This design was run with modified .lib files in place of the original ASAP7 PDK's. Gate delays, capacitances and power were changed (see the excerpt below), so these are not the results of the original ASAP7. The PDK's .lef, .gds and wire RC files are unchanged.

**src/rtl/lenet_pkg.sv**
```systemverilog
// Shared definitions for the LeNet memory/compute slice.
//   br_state_t     : burst-reader FSM state encoding
//   BR_DATA_WIDTH  : default DRAM word width
//   BR_ADDR_WIDTH  : default DRAM word-address width
`timescale 1ns/1ps
package lenet_pkg;

  localparam int BR_DATA_WIDTH = 32;
  localparam int BR_ADDR_WIDTH = 18;

  typedef enum logic [1:0] {
    BR_IDLE  = 2'd0,
    BR_ISSUE = 2'd1,
    BR_DRAIN = 2'd2,
    BR_DONE  = 2'd3
  } br_state_t;

endpackage

```
**src/rtl/dram_burst_reader_sync_fifo.sv**
```systemverilog
// sync_fifo: single-clock first-word-fall-through FIFO.
//   clk, rst : clock, asynchronous active-high reset (empties FIFO, zeroes storage)
//   push/din : write din when push (also accepted at full if a pop happens the same cycle)
//   pop      : drop the head entry (ignored when empty)
//   dout     : head entry, valid whenever count != 0
//   count    : number of stored entries, 0..DEPTH
`timescale 1ns/1ps
module sync_fifo #(
  parameter int WIDTH = 32,
  parameter int DEPTH = 4
) (
  input  logic                     clk,
  input  logic                     rst,
  input  logic                     push,
  input  logic [WIDTH-1:0]         din,
  input  logic                     pop,
  output logic [WIDTH-1:0]         dout,
  output logic [$clog2(DEPTH):0]   count
);

  localparam int PW = $clog2(DEPTH);
  localparam int CW = PW + 1;

  logic [WIDTH-1:0] mem [DEPTH];
  logic [PW-1:0]    wr_ptr;
  logic [PW-1:0]    rd_ptr;
  logic             do_push;
  logic             do_pop;

  assign do_pop  = pop && (count != '0);
  assign do_push = push && ((count < CW'(DEPTH)) || do_pop);
  assign dout    = mem[rd_ptr];

  // Storage is reset so the head reads as zero after reset.
  always_ff @(posedge clk or posedge rst) begin
    if (rst) begin
      for (int i = 0; i < DEPTH; i++) mem[i] <= '0;
      wr_ptr <= '0;
    end else if (do_push) begin
      mem[wr_ptr] <= din;
      wr_ptr      <= wr_ptr + PW'(1);
    end
  end

  always_ff @(posedge clk or posedge rst) begin
    if (rst) begin
      rd_ptr <= '0;
    end else if (do_pop) begin
      rd_ptr <= rd_ptr + PW'(1);
    end
  end

  always_ff @(posedge clk or posedge rst) begin
    if (rst) begin
      count <= '0;
    end else begin
      case ({do_push, do_pop})
        2'b10:   count <= count + CW'(1);
        2'b01:   count <= count - CW'(1);
        default: count <= count;
      endcase
    end
  end

endmodule

```
**src/rtl/dram_burst_reader.sv**
```systemverilog
// dram_burst_reader: issues `length` consecutive DRAM word reads from
// `base_addr`, absorbs variable read latency and delivers the words in order
// through a small FWFT FIFO.
//   clk, rst             : clock, asynchronous active-high reset
//   start/base_addr/length : burst request, sampled only in IDLE
//   dram_en_rd/dram_addr_rd : read request, one word per asserted cycle
//   dram_valid/dram_data_rd : in-order read return, latency >= 1
//   out_valid/out_data/out_ready : output stream
//   busy  : high outside IDLE
//   done  : one-cycle pulse after the last word is accepted
//   state : current FSM state (debug visibility)
//
// Handshake: a word transfers on every cycle where out_valid && out_ready are
// both high at the rising edge; out_valid never depends on out_ready, and
// out_data is stable while out_valid is high and out_ready is low.
`timescale 1ns/1ps
module dram_burst_reader
  import lenet_pkg::*;
#(
  parameter int DATA_WIDTH = BR_DATA_WIDTH,
  parameter int ADDR_WIDTH = BR_ADDR_WIDTH,
  parameter int LEN_WIDTH  = 12,
  parameter int FIFO_DEPTH = 4
) (
  input  logic                  clk,
  input  logic                  rst,
  input  logic                  start,
  input  logic [ADDR_WIDTH-1:0] base_addr,
  input  logic [LEN_WIDTH-1:0]  length,
  output logic                  dram_en_rd,
  output logic [ADDR_WIDTH-1:0] dram_addr_rd,
  input  logic                  dram_valid,
  input  logic [DATA_WIDTH-1:0] dram_data_rd,
  output logic                  out_valid,
  output logic [DATA_WIDTH-1:0] out_data,
  input  logic                  out_ready,
  output logic                  busy,
  output logic                  done,
  output br_state_t             state
);

  localparam int CW = $clog2(FIFO_DEPTH) + 1;

  br_state_t             state_q;
  br_state_t             state_d;
  logic [ADDR_WIDTH-1:0] addr_q;
  logic [LEN_WIDTH-1:0]  issue_left;
  logic [LEN_WIDTH-1:0]  deliver_left;
  logic [CW-1:0]         outstanding;
  logic [CW-1:0]         fifo_count;
  logic                  credit_ok;
  logic                  accept;
  logic                  push;
  logic                  pop;

  // Every word in flight or buffered holds a FIFO slot, so a return can
  // never find the FIFO full. The sum is computed one bit wider.
  assign credit_ok = ({1'b0, outstanding} + {1'b0, fifo_count}) < (CW+1)'(FIFO_DEPTH);
  assign accept    = start && (state_q == BR_IDLE);
  // Returns with nothing outstanding are strays (e.g. after a reset) and are dropped.
  assign push      = dram_valid && (outstanding != '0);
  assign out_valid = (fifo_count != '0);
  assign pop       = out_valid && out_ready;

  assign dram_addr_rd = addr_q;
  assign state        = state_q;

  // State register
  always_ff @(posedge clk or posedge rst) begin
    if (rst) state_q <= BR_IDLE;
    else     state_q <= state_d;
  end

  // Next-state logic. DRAIN leaves on the final handshake itself so that
  // done lands exactly one cycle after it.
  always_comb begin
    state_d = state_q;
    case (state_q)
      BR_IDLE: begin
        if (start) state_d = (length == '0) ? BR_DONE : BR_ISSUE;
      end
      BR_ISSUE: begin
        if (dram_en_rd && (issue_left == LEN_WIDTH'(1))) state_d = BR_DRAIN;
      end
      BR_DRAIN: begin
        if ((deliver_left == '0) || (pop && (deliver_left == LEN_WIDTH'(1))))
          state_d = BR_DONE;
      end
      BR_DONE: state_d = BR_IDLE;
      default: state_d = BR_IDLE;
    endcase
  end

  // Output logic
  always_comb begin
    dram_en_rd = 1'b0;
    busy       = 1'b0;
    done       = 1'b0;
    case (state_q)
      BR_IDLE:  ;
      BR_ISSUE: begin
        busy       = 1'b1;
        dram_en_rd = credit_ok;
      end
      BR_DRAIN: busy = 1'b1;
      BR_DONE: begin
        busy = 1'b1;
        done = 1'b1;
      end
      default: ;
    endcase
  end

  // Address and remaining-word counters
  always_ff @(posedge clk or posedge rst) begin
    if (rst) begin
      addr_q       <= '0;
      issue_left   <= '0;
      deliver_left <= '0;
    end else if (accept) begin
      addr_q       <= base_addr;
      issue_left   <= length;
      deliver_left <= length;
    end else begin
      if (dram_en_rd) begin
        addr_q     <= addr_q + ADDR_WIDTH'(1);
        issue_left <= issue_left - LEN_WIDTH'(1);
      end
      if (pop && (deliver_left != '0)) deliver_left <= deliver_left - LEN_WIDTH'(1);
    end
  end

  // Reads issued but not yet returned
  always_ff @(posedge clk or posedge rst) begin
    if (rst) begin
      outstanding <= '0;
    end else begin
      case ({dram_en_rd, push})
        2'b10:   outstanding <= outstanding + CW'(1);
        2'b01:   outstanding <= outstanding - CW'(1);
        default: outstanding <= outstanding;
      endcase
    end
  end

  sync_fifo #(
    .WIDTH (DATA_WIDTH),
    .DEPTH (FIFO_DEPTH)
  ) u_fifo (
    .clk   (clk),
    .rst   (rst),
    .push  (push),
    .din   (dram_data_rd),
    .pop   (pop),
    .dout  (out_data),
    .count (fifo_count)
  );

endmodule

```
**config.mk**
```make
export PLATFORM = asap7
export DESIGN_NAME = dram_burst_reader
export DESIGN_NICKNAME = d
export VERILOG_FILES = /design/src/rtl/lenet_pkg.sv /design/src/rtl/dram_burst_reader_sync_fifo.sv /design/src/rtl/dram_burst_reader.sv
export SDC_FILE = /design/constraint.sdc
export NUM_CORES = 1
export LEC_CHECK = 0
export ABC_AREA = 1
export BUFFER_PORTS_ARGS = -buffer_cell BUFx2_ASAP7_75t_R
export CAP_MARGIN = 30
export CORE_AREA = 1 1 20.4 20.6
export CORNER = TC
export CTS_CLUSTER_SIZE = 28
export DETAILED_ROUTE_END_ITERATION = 8
export DIE_AREA = 0 0 21.4 21.6
export PLACE_DENSITY_LB_ADDON = 0.08
export SYNTH_ARGS = -nofsm -noshare
export SYNTH_HDL_FRONTEND = slang
export SYNTH_SLANG_ARGS = --single-unit
export TC_NLDM_LIB_FILES = /design/modified/asap7sc7p5t_AO_RVT_TT_nldm_211120.lib /design/modified/asap7sc7p5t_INVBUF_RVT_TT_nldm_220122.lib /design/modified/asap7sc7p5t_OA_RVT_TT_nldm_211120.lib /design/modified/asap7sc7p5t_SIMPLE_RVT_TT_nldm_211120.lib /design/modified/asap7sc7p5t_SEQ_RVT_TT_nldm_220123.lib
```
**constraint.sdc**
```tcl
# times in ps, capacitances in fF
create_clock -name clk -period 655 [get_ports clk]
set_clock_uncertainty 5 [all_clocks]
set_input_delay 131 -clock clk [delete_from_list [all_inputs] [get_ports clk]]
set_output_delay 131 -clock clk [all_outputs]
set_load 3 [all_outputs]
```
**asap7_excerpts/config.mk**
```make
# From asap7/config.mk (excerpt)
# A value set with ?= is a default, which the design's own settings replace.
export DONT_USE_CELLS          = *x1p*_ASAP7* *xp*_ASAP7*
export DONT_USE_CELLS          += SDF* ICG*
export IO_PLACER_H             ?= M4
export IO_PLACER_V             ?= M5
export PLACE_DENSITY ?= 0.60
export MIN_ROUTING_LAYER       ?= M2
export MIN_CLK_ROUTING_LAYER   ?= M4
export MAX_ROUTING_LAYER       ?= M7
```
**asap7_excerpts/tech.lef**
```lef
# From asap7/lef/asap7_tech_1x_201209.lef (excerpt)
LAYER M1
  TYPE ROUTING ;
  DIRECTION VERTICAL ;
  PITCH 0.036 ;
  WIDTH 0.018 ;
END M1
LAYER M2
  TYPE ROUTING ;
  DIRECTION HORIZONTAL ;
  WIDTH 0.018 ;
  PITCH 0.045 0.036 ;
END M2
LAYER M3
  TYPE ROUTING ;
  DIRECTION VERTICAL ;
  PITCH 0.036 ;
  WIDTH 0.018 ;
END M3
LAYER M4
  TYPE ROUTING ;
  DIRECTION HORIZONTAL ;
  PITCH 0.048 ;
  WIDTH 0.024 ;
END M4
LAYER M5
  TYPE ROUTING ;
  DIRECTION VERTICAL ;
  PITCH 0.048 ;
  WIDTH 0.024 ;
END M5
LAYER M6
  TYPE ROUTING ;
  DIRECTION HORIZONTAL ;
  PITCH 0.064 ;
  WIDTH 0.032 ;
END M6
LAYER M7
  TYPE ROUTING ;
  DIRECTION VERTICAL ;
  PITCH 0.064 ;
  WIDTH 0.032 ;
  TYPE ROUTING ;
  DIRECTION VERTICAL ;
END M7
# From asap7/lef/asap7sc7p5t_28_R_1x_220121a.lef (excerpt)
SITE asap7sc7p5t
  CLASS CORE ;
  SIZE 0.054 BY 0.270 ;
END asap7sc7p5t
```
**asap7_excerpts/setRC.tcl**
```tcl
# From asap7/setRC.tcl (excerpt)
# Resistance in kohm and capacitance in fF, per um of wire. Final timing uses extracted values instead.
set_layer_rc -layer M2 -resistance 4.62311E-02 -capacitance 1.84542E-01
set_layer_rc -layer M3 -resistance 3.63251E-02 -capacitance 1.53955E-01
set_layer_rc -layer M4 -resistance 2.03083E-02 -capacitance 1.89434E-01
set_layer_rc -layer M5 -resistance 1.93005E-02 -capacitance 1.71593E-01
set_layer_rc -layer M6 -resistance 1.18619E-02 -capacitance 1.76146E-01
set_layer_rc -layer M7 -resistance 1.25311E-02 -capacitance 1.47030E-01
set_wire_rc -signal -resistance 3.23151E-02 -capacitance 1.73323E-01
set_wire_rc -clock -resistance 5.13971E-02 -capacitance 1.44549E-01
```
**asap7_excerpts/modified/cells.lib**
```liberty
/* modified .lib: these are not the original PDK's values */
/* An excerpt, not the whole library; the values are the modified ones that the flow read. Cells:
   for some kinds of gate, the type with the most instances after synthesis of the first run. Some
   cells of the worst setup path after synthesis of the first run are included. Some of that path's
   arcs have their delay table, with only the index points near the path's slews and loads. Further
   tables are examples, with their first few index points only. Units and nominal conditions, the
   same in each file, are given once. Everything else is left out. */
/* /design/modified/asap7sc7p5t_AO_RVT_TT_nldm_211120.lib (modified) */
library (asap7sc7p5t_AO_RVT_TT_nldm_211120) {
  delay_model : table_lookup;
  capacitive_load_unit (1,ff);
  leakage_power_unit : "1pW";
  time_unit : "1ps";
  voltage_unit : "1V";
  input_threshold_pct_fall : 50;
  input_threshold_pct_rise : 50;
  nom_voltage : 0.7;
  output_threshold_pct_fall : 50;
  output_threshold_pct_rise : 50;
  slew_lower_threshold_pct_fall : 10;
  slew_lower_threshold_pct_rise : 10;
  slew_upper_threshold_pct_fall : 90;
  slew_upper_threshold_pct_rise : 90;
  lu_table_template (delay_template_7x7_x1) {
    variable_1 : input_net_transition;
    variable_2 : total_output_net_capacitance;
  }
  power_lut_template (power_template_7x7_x1) {
    variable_1 : input_transition_time;
    variable_2 : total_output_net_capacitance;
  }
  cell (AO21x1_ASAP7_75t_R) {
    area : 0.08748;
    leakage_power () {
      value : 105.56;
    }
    pin (Y) {
      direction : output;
      function : "(A1 * A2) + (B)";
      timing () {
        related_pin : "A1";
        timing_sense : positive_unate;
        timing_type : combinational;
        cell_rise (delay_template_7x7_x1) {
          index_1 ("5, 10, 20");
          index_2 ("0.72, 1.44, 2.88");
          values ( \
            "12.4531, 14.8973, 19.3387", \
            "13.2806, 15.7236, 20.1609", \
            "14.8005, 17.2461, 21.6925" \
          );
        }
      }
      internal_power () {
        related_pin : "B";
        when : "(!A1 * !A2)";
        rise_power (power_template_7x7_x1) {
          index_1 ("5, 10, 20");
          index_2 ("0.72, 1.44");
          values ( \
            "0.16778, 0.174509", \
            "0.160874, 0.167223", \
            "0.154108, 0.159459" \
          );
        }
      }
    }
    pin (A1) {
      direction : input;
      capacitance : 0.589387;
    }
    pin (A2) {
      direction : input;
      capacitance : 0.604221;
    }
    pin (B) {
      direction : input;
      capacitance : 0.604981;
    }
  }
}
/* /design/modified/asap7sc7p5t_INVBUF_RVT_TT_nldm_220122.lib (modified) */
library (asap7sc7p5t_INVBUF_RVT_TT_nldm_211120) {
  lu_table_template (delay_template_7x7_x1) {
    variable_1 : input_net_transition;
    variable_2 : total_output_net_capacitance;
  }
  cell (BUFx2_ASAP7_75t_R) {
    area : 0.0729;
    leakage_power () {
      value : 169.168;
    }
    pin (Y) {
      direction : output;
      function : "A";
    }
    pin (A) {
      direction : input;
      capacitance : 0.528936;
    }
  }
  cell (BUFx3_ASAP7_75t_R) {
    area : 0.08748;
    pin (Y) {
      direction : output;
      function : "A";
      timing () {
        related_pin : "A";
        timing_sense : positive_unate;
        timing_type : combinational;
        cell_fall (delay_template_7x7_x1) {
          index_1 ("10, 20, 40");
          index_2 ("2.88, 5.76, 11.52");
          values ( \
            "17.4814, 20.6751, 26.3468", \
            "20.6009, 23.7769, 29.3047", \
            "25.974, 29.2552, 34.948" \
          );
        }
      }
    }
    pin (A) {
      direction : input;
      capacitance : 0.623294;
    }
  }
  cell (INVx1_ASAP7_75t_R) {
    area : 0.04374;
    leakage_power () {
      value : 53.7167;
    }
    pin (Y) {
      direction : output;
      function : "!A";
    }
    pin (A) {
      direction : input;
      capacitance : 0.51454;
    }
  }
  cell (INVx3_ASAP7_75t_R) {
    area : 0.0729;
    pin (Y) {
      direction : output;
      function : "!A";
      timing () {
        related_pin : "A";
        timing_sense : negative_unate;
        timing_type : combinational;
        cell_rise (delay_template_7x7_x1) {
          index_1 ("40, 80");
          index_2 ("2.88, 5.76, 11.52");
          values ( \
            "20.1573, 27.3812, 38.1154", \
            "27.2542, 37.1817, 52.093" \
          );
        }
      }
    }
    pin (A) {
      direction : input;
      capacitance : 1.46649;
    }
  }
}
/* /design/modified/asap7sc7p5t_OA_RVT_TT_nldm_211120.lib (modified) */
library (asap7sc7p5t_OA_RVT_TT_nldm_211120) {
  lu_table_template (delay_template_7x7_x1) {
    variable_1 : input_net_transition;
    variable_2 : total_output_net_capacitance;
  }
  cell (OAI21x1_ASAP7_75t_R) {
    area : 0.11664;
    leakage_power () {
      value : 109.266;
    }
    pin (Y) {
      direction : output;
      function : "(!A1 * !A2) + (!B)";
      timing () {
        related_pin : "A1";
        timing_sense : negative_unate;
        timing_type : combinational;
        cell_rise (delay_template_7x7_x1) {
          index_1 ("5, 10, 20");
          index_2 ("0.72, 1.44");
          values ( \
            "10.7449, 13.7087", \
            "12.3225, 15.3161", \
            "15.595, 18.7439" \
          );
        }
      }
    }
    pin (A1) {
      direction : input;
      capacitance : 1.29038;
    }
    pin (A2) {
      direction : input;
      capacitance : 1.1049;
    }
    pin (B) {
      direction : input;
      capacitance : 1.4508;
    }
  }
}
/* /design/modified/asap7sc7p5t_SIMPLE_RVT_TT_nldm_211120.lib (modified) */
library (asap7sc7p5t_SIMPLE_RVT_TT_nldm_211120) {
  lu_table_template (delay_template_7x7_x1) {
    variable_1 : input_net_transition;
    variable_2 : total_output_net_capacitance;
  }
  power_lut_template (power_template_7x7_x1) {
    variable_1 : input_transition_time;
    variable_2 : total_output_net_capacitance;
  }
  cell (AND2x2_ASAP7_75t_R) {
    area : 0.08748;
    leakage_power () {
      value : 95.863;
    }
    pin (Y) {
      direction : output;
      function : "(A * B)";
      timing () {
        related_pin : "A";
        timing_sense : positive_unate;
        timing_type : combinational;
        cell_rise (delay_template_7x7_x1) {
          index_1 ("5, 10");
          index_2 ("1.44, 2.88");
          values ( \
            "12.754, 15.1059", \
            "13.5491, 15.8938" \
          );
        }
      }
    }
    pin (A) {
      direction : input;
      capacitance : 0.526825;
    }
    pin (B) {
      direction : input;
      capacitance : 0.573691;
    }
  }
  cell (MAJx2_ASAP7_75t_R) {
    area : 0.13122;
    leakage_power () {
      value : 119.951;
    }
    pin (Y) {
      direction : output;
      function : "(A * B) + (A * C) + (B * C)";
      timing () {
        related_pin : "A";
        timing_sense : positive_unate;
        timing_type : combinational;
        cell_rise (delay_template_7x7_x1) {
          index_1 ("5, 10, 20");
          index_2 ("1.44, 2.88, 5.76");
          values ( \
            "13.302, 15.6624, 19.6701", \
            "14.2074, 16.5631, 20.5707", \
            "16.193, 18.5395, 22.5466" \
          );
        }
      }
    }
    pin (A) {
      direction : input;
      capacitance : 0.543832;
    }
    pin (B) {
      direction : input;
      capacitance : 1.02622;
    }
    pin (C) {
      direction : input;
      capacitance : 0.872699;
    }
  }
  cell (NAND2x1_ASAP7_75t_R) {
    area : 0.08748;
    leakage_power () {
      value : 101.271;
    }
    pin (Y) {
      direction : output;
      function : "(!A) + (!B)";
      timing () {
        related_pin : "B";
        timing_sense : negative_unate;
        timing_type : combinational;
        cell_rise (delay_template_7x7_x1) {
          index_1 ("10, 20");
          index_2 ("1.44, 2.88, 5.76");
          values ( \
            "14.0904, 20.3753, 32.7337", \
            "17.9545, 24.2371, 36.5409" \
          );
        }
      }
    }
    pin (A) {
      direction : input;
      capacitance : 1.109;
    }
    pin (B) {
      direction : input;
      capacitance : 1.10917;
    }
  }
  cell (NOR2x1_ASAP7_75t_R) {
    area : 0.08748;
    leakage_power () {
      value : 53.3408;
    }
    pin (Y) {
      direction : output;
      function : "(!A * !B)";
      timing () {
        related_pin : "B";
        timing_sense : negative_unate;
        timing_type : combinational;
        cell_fall (delay_template_7x7_x1) {
          index_1 ("20, 40");
          index_2 ("1.44, 2.88");
          values ( \
            "10.0872, 13.5096", \
            "13.3106, 17.8189" \
          );
        }
      }
      internal_power () {
        related_pin : "B";
        rise_power (power_template_7x7_x1) {
          index_1 ("5, 10");
          index_2 ("0.72, 1.44, 2.88");
          values ( \
            "0.374053, 0.381384, 0.386651", \
            "0.362194, 0.373474, 0.376603" \
          );
        }
      }
    }
    pin (A) {
      direction : input;
      capacitance : 0.86117;
    }
    pin (B) {
      direction : input;
      capacitance : 0.874775;
    }
  }
  cell (NOR2x2_ASAP7_75t_R) {
    area : 0.1458;
    pin (Y) {
      direction : output;
      function : "(!A * !B)";
      timing () {
        related_pin : "B";
        timing_sense : negative_unate;
        timing_type : combinational;
        cell_fall (delay_template_7x7_x1) {
          index_1 ("20, 40");
          index_2 ("1.44, 2.88, 5.76");
          values ( \
            "8.02658, 10.1626, 13.6113", \
            "10.4843, 13.4242, 17.9131" \
          );
        }
      }
    }
    pin (A) {
      direction : input;
      capacitance : 1.66048;
    }
    pin (B) {
      direction : input;
      capacitance : 1.76371;
    }
  }
  cell (OR2x2_ASAP7_75t_R) {
    area : 0.08748;
    leakage_power () {
      value : 190.736;
    }
    pin (Y) {
      direction : output;
      function : "(A) + (B)";
      timing () {
        related_pin : "A";
        timing_sense : positive_unate;
        timing_type : combinational;
        cell_rise (delay_template_7x7_x1) {
          index_1 ("5, 10, 20");
          index_2 ("1.44, 2.88");
          values ( \
            "12.5224, 14.8057", \
            "13.7164, 16.0105", \
            "15.9954, 18.26" \
          );
        }
      }
    }
    pin (A) {
      direction : input;
      capacitance : 0.420575;
    }
    pin (B) {
      direction : input;
      capacitance : 0.432234;
    }
  }
  cell (TIEHIx1_ASAP7_75t_R) {
    area : 0.04374;
    leakage_power () {
      value : 0.648856;
    }
    pin (H) {
      direction : output;
      function : "1";
    }
  }
  cell (XOR2x2_ASAP7_75t_R) {
    area : 0.16038;
    leakage_power () {
      value : 191.436;
    }
    pin (Y) {
      direction : output;
      function : "(A * !B) + (!A * B)";
      timing () {
        related_pin : "A";
        timing_sense : positive_unate;
        timing_type : combinational;
        when : "!B";
        cell_rise (delay_template_7x7_x1) {
          index_1 ("5, 10, 20");
          index_2 ("1.44, 2.88");
          values ( \
            "17.6939, 20.6948", \
            "18.6205, 21.6193", \
            "20.3386, 23.3234" \
          );
        }
      }
    }
    pin (A) {
      direction : input;
      capacitance : 1.06817;
    }
    pin (B) {
      direction : input;
      capacitance : 1.12756;
    }
  }
}
/* /design/modified/asap7sc7p5t_SEQ_RVT_TT_nldm_220123.lib (modified) */
library (asap7sc7p5t_SEQ_RVT_TT_nldm_220123) {
  lu_table_template (delay_template_7x7) {
    variable_1 : input_net_transition;
    variable_2 : total_output_net_capacitance;
  }
  power_lut_template (passive_power_template_7x1) {
    variable_1 : input_transition_time;
  }
  cell (DFFASRHQNx1_ASAP7_75t_R) {
    area : 0.37908;
    leakage_power () {
      value : 372.236;
    }
    pin (QN) {
      direction : output;
      function : "IQN";
      timing () {
        related_pin : "CLK";
        timing_sense : non_unate;
        timing_type : rising_edge;
        cell_fall (delay_template_7x7) {
          index_1 ("5, 10");
          index_2 ("2.88, 5.76");
          values ( \
            "63.8553, 76.613", \
            "65.4981, 78.2558" \
          );
        }
      }
    }
    pin (CLK) {
      direction : input;
      capacitance : 0.379577;
      internal_power () {
        when : "(!D * !RESETN * !SETN * !QN)";
        rise_power (passive_power_template_7x1) {
          index_1 ("5, 10");
          values ( \
            "0.250993, 0.248262" \
          );
        }
      }
    }
    pin (D) {
      direction : input;
      capacitance : 0.460577;
    }
    pin (RESETN) {
      direction : input;
      capacitance : 0.606628;
    }
    pin (SETN) {
      direction : input;
      capacitance : 0.885149;
    }
    ff (IQN,IQNN) {
      clear : "!SETN";
      clocked_on : "CLK";
      next_state : "!D";
      preset : "!RESETN";
    }
  }
}
```
# results with the modified .lib
Use of the excerpt's cells after synthesis of the first run
{"lib_cell": "AO21x1", "n": 268, "area_um2": 23.445}
{"lib_cell": "DFFASRHQNx1", "n": 182, "area_um2": 68.993}
{"lib_cell": "NOR2x1", "n": 176, "area_um2": 15.396}
{"lib_cell": "AND2x2", "n": 87, "area_um2": 7.611}
{"lib_cell": "INVx1", "n": 69, "area_um2": 3.018}
{"lib_cell": "BUFx2", "n": 50, "area_um2": 3.645}
{"lib_cell": "OAI21x1", "n": 39, "area_um2": 4.549}
{"lib_cell": "XOR2x2", "n": 21, "area_um2": 3.368}
{"lib_cell": "BUFx3", "n": 11, "area_um2": 0.962}
{"lib_cell": "OR2x2", "n": 8, "area_um2": 0.700}
{"lib_cell": "NAND2x1", "n": 7, "area_um2": 0.612}
{"lib_cell": "NOR2x2", "n": 2, "area_um2": 0.292}
{"lib_cell": "INVx3", "n": 2, "area_um2": 0.146}
{"lib_cell": "MAJx2", "n": 1, "area_um2": 0.131}
{"lib_cell": "TIEHIx1", "n": 1, "area_um2": 0.044}
{"lib_cell": "types not in the excerpt (15)", "n": 99, "area_um2": 11.474}
{"lib_cell": "all cells", "n": 1023, "area_um2": 144.386}

Slew, load and delay along the worst setup path after synthesis of the first run
OpenSTA, ideal clock, no wires.
{"block": "synth_launch", "kind": "reg-to-output", "launch_clock_arrival_ps": 0.0}
{"lib_cell": "DFFASRHQNx1", "pins": "CLK->QN", "edges": "rise->fall", "in_slew_ps": 0.0, "output_load_fF": 4.04, "arc_delay_ps": 67.3}
{"lib_cell": "INVx3", "pins": "A->Y", "edges": "fall->rise", "in_slew_ps": 43.2, "output_load_fF": 4.98, "arc_delay_ps": 26.2}
{"lib_cell": "NOR2x1", "pins": "B->Y", "edges": "rise->fall", "in_slew_ps": 30.0, "output_load_fF": 1.62, "arc_delay_ps": 12.2}
{"lib_cell": "NAND2x1", "pins": "B->Y", "edges": "fall->rise", "in_slew_ps": 12.7, "output_load_fF": 2.25, "arc_delay_ps": 18.7}
{"lib_cell": "NOR2x2", "pins": "B->Y", "edges": "rise->fall", "in_slew_ps": 28.4, "output_load_fF": 4.58, "arc_delay_ps": 13.8}
{"lib_cell": "BUFx3", "pins": "A->Y", "edges": "fall->fall", "in_slew_ps": 15.3, "output_load_fF": 6.38, "arc_delay_ps": 22.9}
{"lib_cell": "BUFx2", "pins": "A->Y", "edges": "fall->fall", "in_slew_ps": 16.0, "output_load_fF": 8.25, "arc_delay_ps": 29.6}
{"block": "synth_capture", "t_arrival_ps": 190.7, "t_required_ps": 519.0, "slack_ps": 328.3}

# results with the modified .lib
==> results.py, run 1 <==
metrics = {
    "yosys": {
        "synth_cell_type_count": 30,
        "ys_seq_area_share_pct": 47.8,
        "synthesis.area_um2": 144,
        "yosys_warnings": 1,
        "synth_cells": 1023,
        "ys_ff_latch": 182,
        "avgSynthCellArea_um2": 0.141,
    },
    "detailed_routing": {
        "vias": 9818,
        "ant_nets": 0,
        "drtIter0Drc": 183,
        "drc_errors": 0,
        "dr_wl_m4_um": 183,
        "drt_pass1_iterations": 5,
        "wl_per_cell_um": 2.09,
        "highest_layer": "M5",
        "wl_m2_um": 1300,
        "wl_m3_um": 1460,
        "via_per_inst": 6.78,
        "routed_wl_um": 3030,
    },
    "die": {
        "die_h_um": 21.6,
        "io_pins": 123,
        "fp-row-count": 72,
        "die_x_um": 21.4,
        "die-area_um2": 462,
        "core-area_um2": 376,
        "start_util_pct": 38.4,
    },
    "critical_path": {
        "crit_end": "out_data[7]",
        "r2r_cells": 6,
        "worstPathRequired_ps": 519,
        "cp.arrival_ps": 338,
        "startpoint": "u_fifo.rd_ptr[1]",
        "worst-setup-path-type": "flop to output port",
        "critPathLaunchType": "flop",
        "rr_startpoint": "outstanding[0]",
        "crit_fanout": 34,
        "r2r-end": "u_fifo.mem[37]",
        "rrSetupSlack_ps": 314,
        "endpoint_kind": "output port",
    },
    "pwr": {
        "power.leakage_nw": 115,
        "powerDensity_nw_per_um2": 10800,
        "vdd_drop_max_mv": 2.81,
    },
    "timing": {
        "worst_slack_ps": 181,
        "hold_viol_final": 0,
        "max_freq_mhz": 2110,
        "worst_slew_pin_slew_ps": 234,
        "hold_ws_ps": 50.8,
        "period_needed_ps": 474,
        "finalCritPeriodShare_pct": 72.4,
        "rsz0062_at_grt": "false",
        "slew_headroom_pct": 26.7,
        "drv_slew": 0,
        "setup_viol": 0,
        "tns_ps": 0,
    },
    "grt": {
        "grt_pass1_wl_um": 4830,
        "overflow": 0,
        "grt_max_degree": 100,
        "grt.total_usage_pct": 8.19,
        "grt_pass1_vias": 9268,
    },
    "finish": {
        "final_common_cell": "AO21x1",
        "final_cell_area_um2": 167,
        "syn2layout_area_growth_pct": 15.9,
        "drive_above_1_share_pct": 22.5,
        "final_nets": 1360,
        "num_antenna_cells": 0,
        "final_cell_mix": "268 x AO21x1, 182 x DFFASRHQNx1, 182 x TIEHIx1",
        "utilization_pct": 44.5,
    },
    "place": {
        "preCtsSetupSlack_ps": 254,
        "place_area_um2": 161,
        "dp_hpwl_um": 1950,
        "portBuffers": 122,
        "gp_congestion": 0.536,
    },
    "clock_network": {
        "postCtsSetupBuffers": 0,
        "clk_latency_ps": 72,
        "root_buffer": "BUFx4",
        "cts_tree": "built",
        "clk_path_buf_depth": 2,
        "cts_made_buffers": 17,
        "postCtsResizedCells": 0,
        "cts_hold_buf": 0,
        "numClockSinks": 182,
        "htree_levels": 4,
        "path_clk_slew_ps": 14,
    },
    "flow_run": {
        "maxCapViolCount": 0,
    },
    "hold_path": {
        "hold_path_class": "flop to flop",
        "worstHoldStart": "dram_addr_rd[1]",
    },
    "run_status": {
        "outcome": "completed",
    },
}
-- critical path, cell delays in order, from the launching register on --
cell and delay, ps:
DFFASRHQNx1 59, INVx2 79, BUFx3 62, AO21x1 25, OAI21x1 11, BUFx2 21
-- metal layers --
metal  up-vias  GRT usage (%)
M1        3744              -
M2        5599           19.6
M3         391           16.3
M4          84           2.10
M5           0           2.18
M6           0              0
M7           -              0
-- cells by family (layout without fill, tap and decap cells) --
logic type,Yosys count,after routing,synth area share (%)
buffers and inverters,133,234,5.56
other,1,182,0.0303
DFF,182,182,47.8
xor gates and xnor gates,23,23,2.55
and+or+nand+nor,333,333,20.6
AOI/OAI and AO/OA,350,350,23.4
adders and majority gates,1,1,0.0909
-- flip-flops by register name, summed over array words and instances, names as in the netlist --
signal,flops
u_fifo.wr_ptr,2
u_fifo.mem,128
outstanding,3
state,2
deliver_left,12
issue_left,12
dram_addr_rd,18
u_fifo.rd_ptr,2
u_fifo.count,3
-- power breakdown --
group / leakage, nW / internal (W) / total [W] / switching (W)
logic: 65.9 / 0.000578 / 0.000999 / 0.000421
clock network: 9.48 / 0.000139 / 0.000246 / 0.000107
registers: 39.4 / 0.000470 / 0.000565 / 0.0000953
-- through the flow --
step / power, W / instances
after floorplan: 0.00145 / 1204
after global placement: 0.00157 / 1416
after detailed placement: 0.00157 / 1416
after CTS: 0.00182 / 1447
after global routing: 0.00188 / 1449
final: 0.00181 / 1449
-- area by class of cell --
cell class | instances | area (um2)
Fill cell | 2021 | 208
Sequential cell | 182 | 69.0
Timing Repair Buffer | 132 | 10.4
Clock buffer | 25 | 4.97
Inverter | 71 | 3.22
Tap cell | 144 | 4.20
Tie cell | 182 | 7.96
Clock inverter | 6 | 0.350
Multi-Input combinational cell | 707 | 67.3
-- worst min-delay path by stage --
stage | endpoint | slack, ps | cells past startpoint
floorplan | dram_addr_rd[1] | 48 | 1
global placement | dram_addr_rd[1] | 51 | 1
detailed placement | dram_addr_rd[1] | 51 | 1
CTS | dram_addr_rd[1] | 51 | 1
global route | dram_addr_rd[1] | 52 | 1
finish | dram_addr_rd[1] | 51 | 1
-- synth_stat cells --
cell type    count  share of area [%]
XNOR2x2          2               0.22
OR3x1            5               0.30
AO22x1          13                1.2
AND2x4           5               0.50
AND4x1           8               0.57
BUFx2           50                2.5
AO31x2           2               0.32
AO32x1           1              0.081
INVx1           69                2.1
AOI21x1         18                1.5
AND2x2          87                5.3
NOR2x2           2               0.20
OAI21x1         39                3.2
XOR2x2          21                2.3
INVx3            2               0.10
AND3x1          32                1.9
OR2x2            8               0.48
MAJx2            1              0.091
NAND2x1          7               0.42
NOR3x1           1               0.11
BUFx3           11               0.67
AO221x1          7               0.71
BUFx12f          1               0.18
OR4x1            2               0.14
AO21x1         268                 16
DFFASRHQNx1    182                 48
OA21x2           1              0.071
NOR2x1         176                 11
TIEHIx1          1              0.030
AO211x2          1               0.16
Power figures use the tool's default switching activity.
==> run 2, diff against run 1 <==
clock period = 380 ps   (was 655 ps; I/O delays follow)
# results with the modified .lib
==> run 2 against run 1 <==
Compared with the run above:
- final cell count up 0.76%
- clock power up 73%
- setup slack worse by 160 ps
- sequential share of layout area down 0.20 points
- non-clock buffer count up 10
- largest power group unchanged
==> results.py, run 2 (same netlist as run 1, synthesis figures left out) <==
metrics = {
    "place": {
        "portBuffers": 122,
        "preCtsSetupSlack_ps": 94.9,
        "dp_hpwl_um": 2030,
        "gp_congestion": 0.534,
    },
    "grt": {
        "grt_pass1_wl_um": 4870,
        "grt_max_degree": 68,
        "grt.total_usage_pct": 8.28,
        "overflow": 0,
        "grt_pass1_vias": 9404,
    },
    "pwr": {
        "p_sw_w": 0.00108,
        "power.leakage_nw": 116,
        "power_w": 0.00312,
        "internal-power_w": 0.00204,
        "vdd_drop_max_mv": 5.79,
        "pwr-share-seq_pct": 31.3,
        "powerDensity_nw_per_um2": 18500,
        "clock_power_share_pct": 13.6,
        "combPwrFrac_pct": 55.1,
        "p_sw_share_pct": 34.7,
    },
    "finish": {
        "top_register": "u_fifo.mem",
        "syn2layout_area_growth_pct": 16.5,
        "utilization_pct": 44.7,
        "largest_register_ffs": 128,
        "num_antenna_cells": 0,
        "fill_cells": 2010,
        "final_common_cell": "AO21x1",
        "final_cell_mix": "268 x AO21x1, 182 x DFFASRHQNx1, 182 x TIEHIx1",
        "drive_above_1_share_pct": 23.4,
        "final_nets": 1370,
    },
    "timing": {
        "drv_slew": 0,
        "tns_ps": 0,
        "hold_ws_ps": 12.4,
        "max_freq_mhz": 2750,
        "hold_viol_final": 0,
        "rsz0062_at_grt": "false",
        "setup_viol": 0,
        "worst_slew_pin_slew_ps": 162,
        "finalCritPeriodShare_pct": 95.6,
        "period_needed_ps": 363,
        "worst_slack_ps": 16.8,
        "slew_headroom_pct": 49.4,
    },
    "clock_network": {
        "postCtsSetupBuffers": 0,
        "htree_levels": 4,
        "cts_hold_buf": 0,
        "cts_made_buffers": 17,
        "numClockSinks": 182,
        "clk_path_buf_depth": 2,
        "clk_latency_ps": 72,
        "postCtsResizedCells": 0,
        "path_clk_slew_ps": 14,
        "cts_tree": "built",
        "root_buffer": "BUFx4",
    },
    "detailed_routing": {
        "ant_nets": 0,
        "drt_pass1_iterations": 4,
        "drtIter0Drc": 155,
        "routed_wl_um": 3050,
        "wl_per_cell_um": 2.09,
        "vias": 9864,
        "drc_errors": 0,
        "via_per_inst": 6.76,
    },
    "critical_path": {
        "r2r_cells": 8,
        "critPathLaunchType": "flop",
        "startpoint": "u_fifo.rd_ptr[0]",
        "worstPathRequired_ps": 299,
        "rr_startpoint": "state[1]",
        "cp.arrival_ps": 282,
        "crit_fanout": 32,
        "endpoint_kind": "output port",
        "worst-setup-path-type": "flop to output port",
    },
    "run_status": {
        "outcome": "completed",
    },
    "hold_path": {
        "worstHoldStart": "base_addr[16]",
        "hold_path_class": "input pin to flop",
        "timing.hold.worst_path_depth": 3,
    },
    "die": {
        "die_x_um": 21.4,
        "fp-row-count": 72,
        "start_util_pct": 38.4,
        "die-area_um2": 462,
        "die_h_um": 21.6,
        "io_pins": 123,
        "core-area_um2": 376,
    },
    "flow_run": {
        "maxCapViolCount": 0,
    },
}
-- run 2: cell count changes in the layout (fill, tap and decap cells not counted), sizes merged --
cell  before  now
BUF      157  167
INV       77   78
-- run 2: final cells by class --
class,instances,area [um2],area share (%)
Sequential cell,182,69.0,41.0
Multi-Input combinational cell,707,67.3,40.0
Timing Repair Buffer,142,11.1,6.61
Tie cell,182,7.96,4.73
Clock buffer,25,4.77,2.84
Tap cell,144,4.20,2.50
Inverter,71,3.24,1.92
Clock inverter,7,0.583,0.347
-- run 2: routing by layer --
layer,track usage [%],wire length [um],up-vias
M1,-,-,3765
M2,19.6,1290,5621
M3,16.5,1470,394
M4,2.14,190,84
M5,2.41,99,0
M6,0,0,0
M7,0,0,-
-- run 2: path summary, 6_finish.rpt --
kind / to / slack (ps)
setup reg to reg: dram_addr_rd[12] / 93
max in group asynchronous: issue_left[3] / 231
hold reg to reg: dram_addr_rd[1] / 51
setup / recovery: out_data[30] / 17
min in group asynchronous: u_fifo.mem[38] / 22
hold / removal: dram_addr_rd[16] / 12
-- run 2: power groups by stage --
stage                     sequential, W  combinational (W)  clock, W
after CTS                      0.000977            0.00173  0.000436
after detailed placement       0.000984            0.00173         0
after floorplan                0.000965            0.00153         0
final                          0.000976            0.00172  0.000425
after global routing           0.000991            0.00180  0.000453
after global placement         0.000987            0.00172         0
-- run 2: through the flow --
stage                     cell area (um2)  std cells
after floorplan                       152       1204
after global placement                163       1428
after detailed placement              163       1428
after CTS                             168       1460
after global routing                  168       1460
final                                 168       1460
-- run 2: critical path: stages, from the launching register on --
cell,delay [ps]
DFFASRHQNx1,56
INVx1,25
BUFx3,51
AO21x1,22
AO21x1,14
OAI21x1,13
BUFx2,22
==> run 3, diff against run 2 <==
CORE_AREA = 1 1 17.7 17.9   (was 1 1 20.4 20.6)
DIE_AREA = 0 0 18.7 18.9   (was 0 0 21.4 21.6)
MAX_ROUTING_LAYER = M5   (was unset)
PLACE_DENSITY = 0.77   (was unset)
PLACE_DENSITY_LB_ADDON = unset   (was 0.08)
# results with the modified .lib
==> run 3 against run 2 <==
Compared with the run above:
- critical path depth fell by 1
- global-route usage is 4.3 points higher
- register-to-register slack worse by 9.7 ps
- die area is 24% lower
- routed wire length down 8.9%
- cell area down 0.32%
- setup slack improved by 13 ps
- non-clock buffer count is 3 lower
- count of clock-buffer cells in the layout is 4 lower
- sequential power about the same
- final cell count decreased by 1.6%
- combinational power hardly changed
- highest routed layer unchanged
==> results.py, run 3 (same netlist as run 1, synthesis figures left out) <==
metrics = {
    "run_status": {
        "outcome": "completed",
    },
    "critical_path": {
        "cp.arrival_ps": 269,
        "crit_fanout": 24,
        "startpoint": "state[1]",
        "worstPathRequired_ps": 299,
        "cpPeakStageDelay_ps": 74,
        "rr_startpoint": "state[1]",
        "critPathLaunchType": "flop",
        "cpMaxStageDelayCell": "DFFASRHQNx1",
        "endpoint_kind": "output port",
        "worst-setup-path-type": "flop to output port",
        "path_cells": "INVx3 > NOR2x1 > NAND2x1 > NOR2x2 > BUFx2",
    },
    "detailed_routing": {
        "highest_layer": "M5",
        "wl_per_cell_um": 1.93,
        "drtIter0Drc": 228,
        "drt_pass1_iterations": 3,
        "ant_nets": 0,
        "wl_m2_um": 1050,
        "drc_errors": 0,
        "vias": 9943,
        "routed_wl_um": 2780,
        "dr_wl_m4_um": 266,
        "wl_m3_um": 1410,
        "via_per_inst": 6.92,
    },
    "timing": {
        "hold_ws_ps": 14.7,
        "worst_slew_pin_slew_ps": 159,
        "worst_slack_ps": 30.0,
        "finalCritPeriodShare_pct": 92.1,
        "slew_headroom_pct": 50.4,
        "tns_ps": 0,
        "rsz0062_at_grt": "false",
        "max_freq_mhz": 2860,
        "period_needed_ps": 350,
        "hold_viol_final": 0,
        "drv_slew": 0,
        "setup_viol": 0,
    },
    "grt": {
        "grt.total_usage_pct": 12.6,
        "grt_max_degree": 93,
        "grt_pass1_wl_um": 4470,
        "grt_pass1_vias": 9159,
        "overflow": 0,
    },
    "finish": {
        "seq_area_um2": 69.0,
        "syn2layout_area_growth_pct": 16.1,
        "utilization_pct": 60.2,
        "final_cell_mix": "268 x AO21x1, 182 x DFFASRHQNx1, 182 x TIEHIx1",
        "multi_input_area_um2": 67.3,
        "fill_cells": 1502,
        "final_common_cell": "AO21x1",
        "top_register": "u_fifo.mem",
        "drive_above_1_share_pct": 23.2,
        "largest_register_ffs": 128,
        "final_nets": 1367,
        "num_antenna_cells": 0,
    },
    "clock_network": {
        "cts_tree": "built",
        "clk_path_buf_depth": 2,
        "postCtsSetupBuffers": 0,
        "postCtsResizedCells": 0,
        "htree_levels": 4,
        "path_clk_slew_ps": 17,
        "clk_latency_ps": 72,
        "cts_made_buffers": 17,
        "numClockSinks": 182,
        "root_buffer": "BUFx4",
        "cts_hold_buf": 0,
    },
    "hold_path": {
        "worstHoldStart": "base_addr[2]",
        "hold_path_class": "input pin to flop",
    },
    "die": {
        "fp-row-count": 62,
        "core-area_um2": 278,
        "die_x_um": 18.7,
        "io_pins": 123,
        "die-area_um2": 353,
        "die_h_um": 18.9,
        "start_util_pct": 51.9,
    },
    "pwr": {
        "vdd_drop_max_mv": 10.3,
        "powerDensity_nw_per_um2": 18600,
        "power.leakage_nw": 116,
    },
    "place": {
        "preCtsSetupSlack_ps": 93.9,
        "gp_congestion": 0.577,
        "dp_hpwl_um": 1880,
        "portBuffers": 122,
    },
    "flow_run": {
        "maxCapViolCount": 0,
    },
}
run 3: cell types whose count changed in the layout (fill, tap and decap cells not counted), sizes merged:
| cell | previous run | this run |
|---|---|---|
| BUF | 167 | 160 |
| INV | 78 | 81 |
| CKINVDC | 0 | 1 |
run 3: worst paths after layout:
check                                       end  slack (ps)  cells past startpoint
worst max-delay path                 dram_en_rd          30                      5
worst min-delay path            dram_addr_rd[2]          15                      2
worst max register to register    issue_left[6]          83                      8
worst min register to register  dram_addr_rd[1]          54                      1
max in group asynchronous       deliver_left[8]         237                      3
min in group asynchronous         u_fifo.mem[1]          16                      2
run 3: area by class of cell:
cell class              count  share of cell area, %
repair buffers            139                   6.47
clock buffers              21                   2.69
well taps                 124                   2.16
multi-input cells         707                   40.2
clock inverters            11                  0.687
flip-flops and latches    182                   41.2
tie cells                 182                   4.75
inverters                  71                   1.93
run 3: through the flow:
step           cells  power, W  cell area (um2)
2_1_floorplan   1204   0.00249              152
3_3_place_gp    1405   0.00269              162
3_5_place_dp    1405   0.00270              162
4_1_cts         1437   0.00313              168
5_1_grt         1437   0.00323              168
6_report        1437   0.00312              168
run 3: layer usage:
metal | up-vias | global-route usage (%)
M6 | 0 | -
M1 | 3759 | -
M7 | - | -
M5 | 0 | 1.86
M4 | 69 | 2.48
M3 | 610 | 19.9
M2 | 5505 | 22.9
run 3: worst max-delay path, delay by kind of cell, from the launching register on:
kind,cells,cell delay [ps]
buffers and inverters,2,54
AND/OR/NAND/NOR,3,62
flip-flops,1,74
run 3: report_power, final:
part	total, W	switching, W	internal, W	leakage (nW)
Clock	0.000429	0.000198	0.000231	9.58
Sequential	0.000976	0.000167	0.000809	39.4
Combinational	0.00172	0.000721	0.000996	66.7
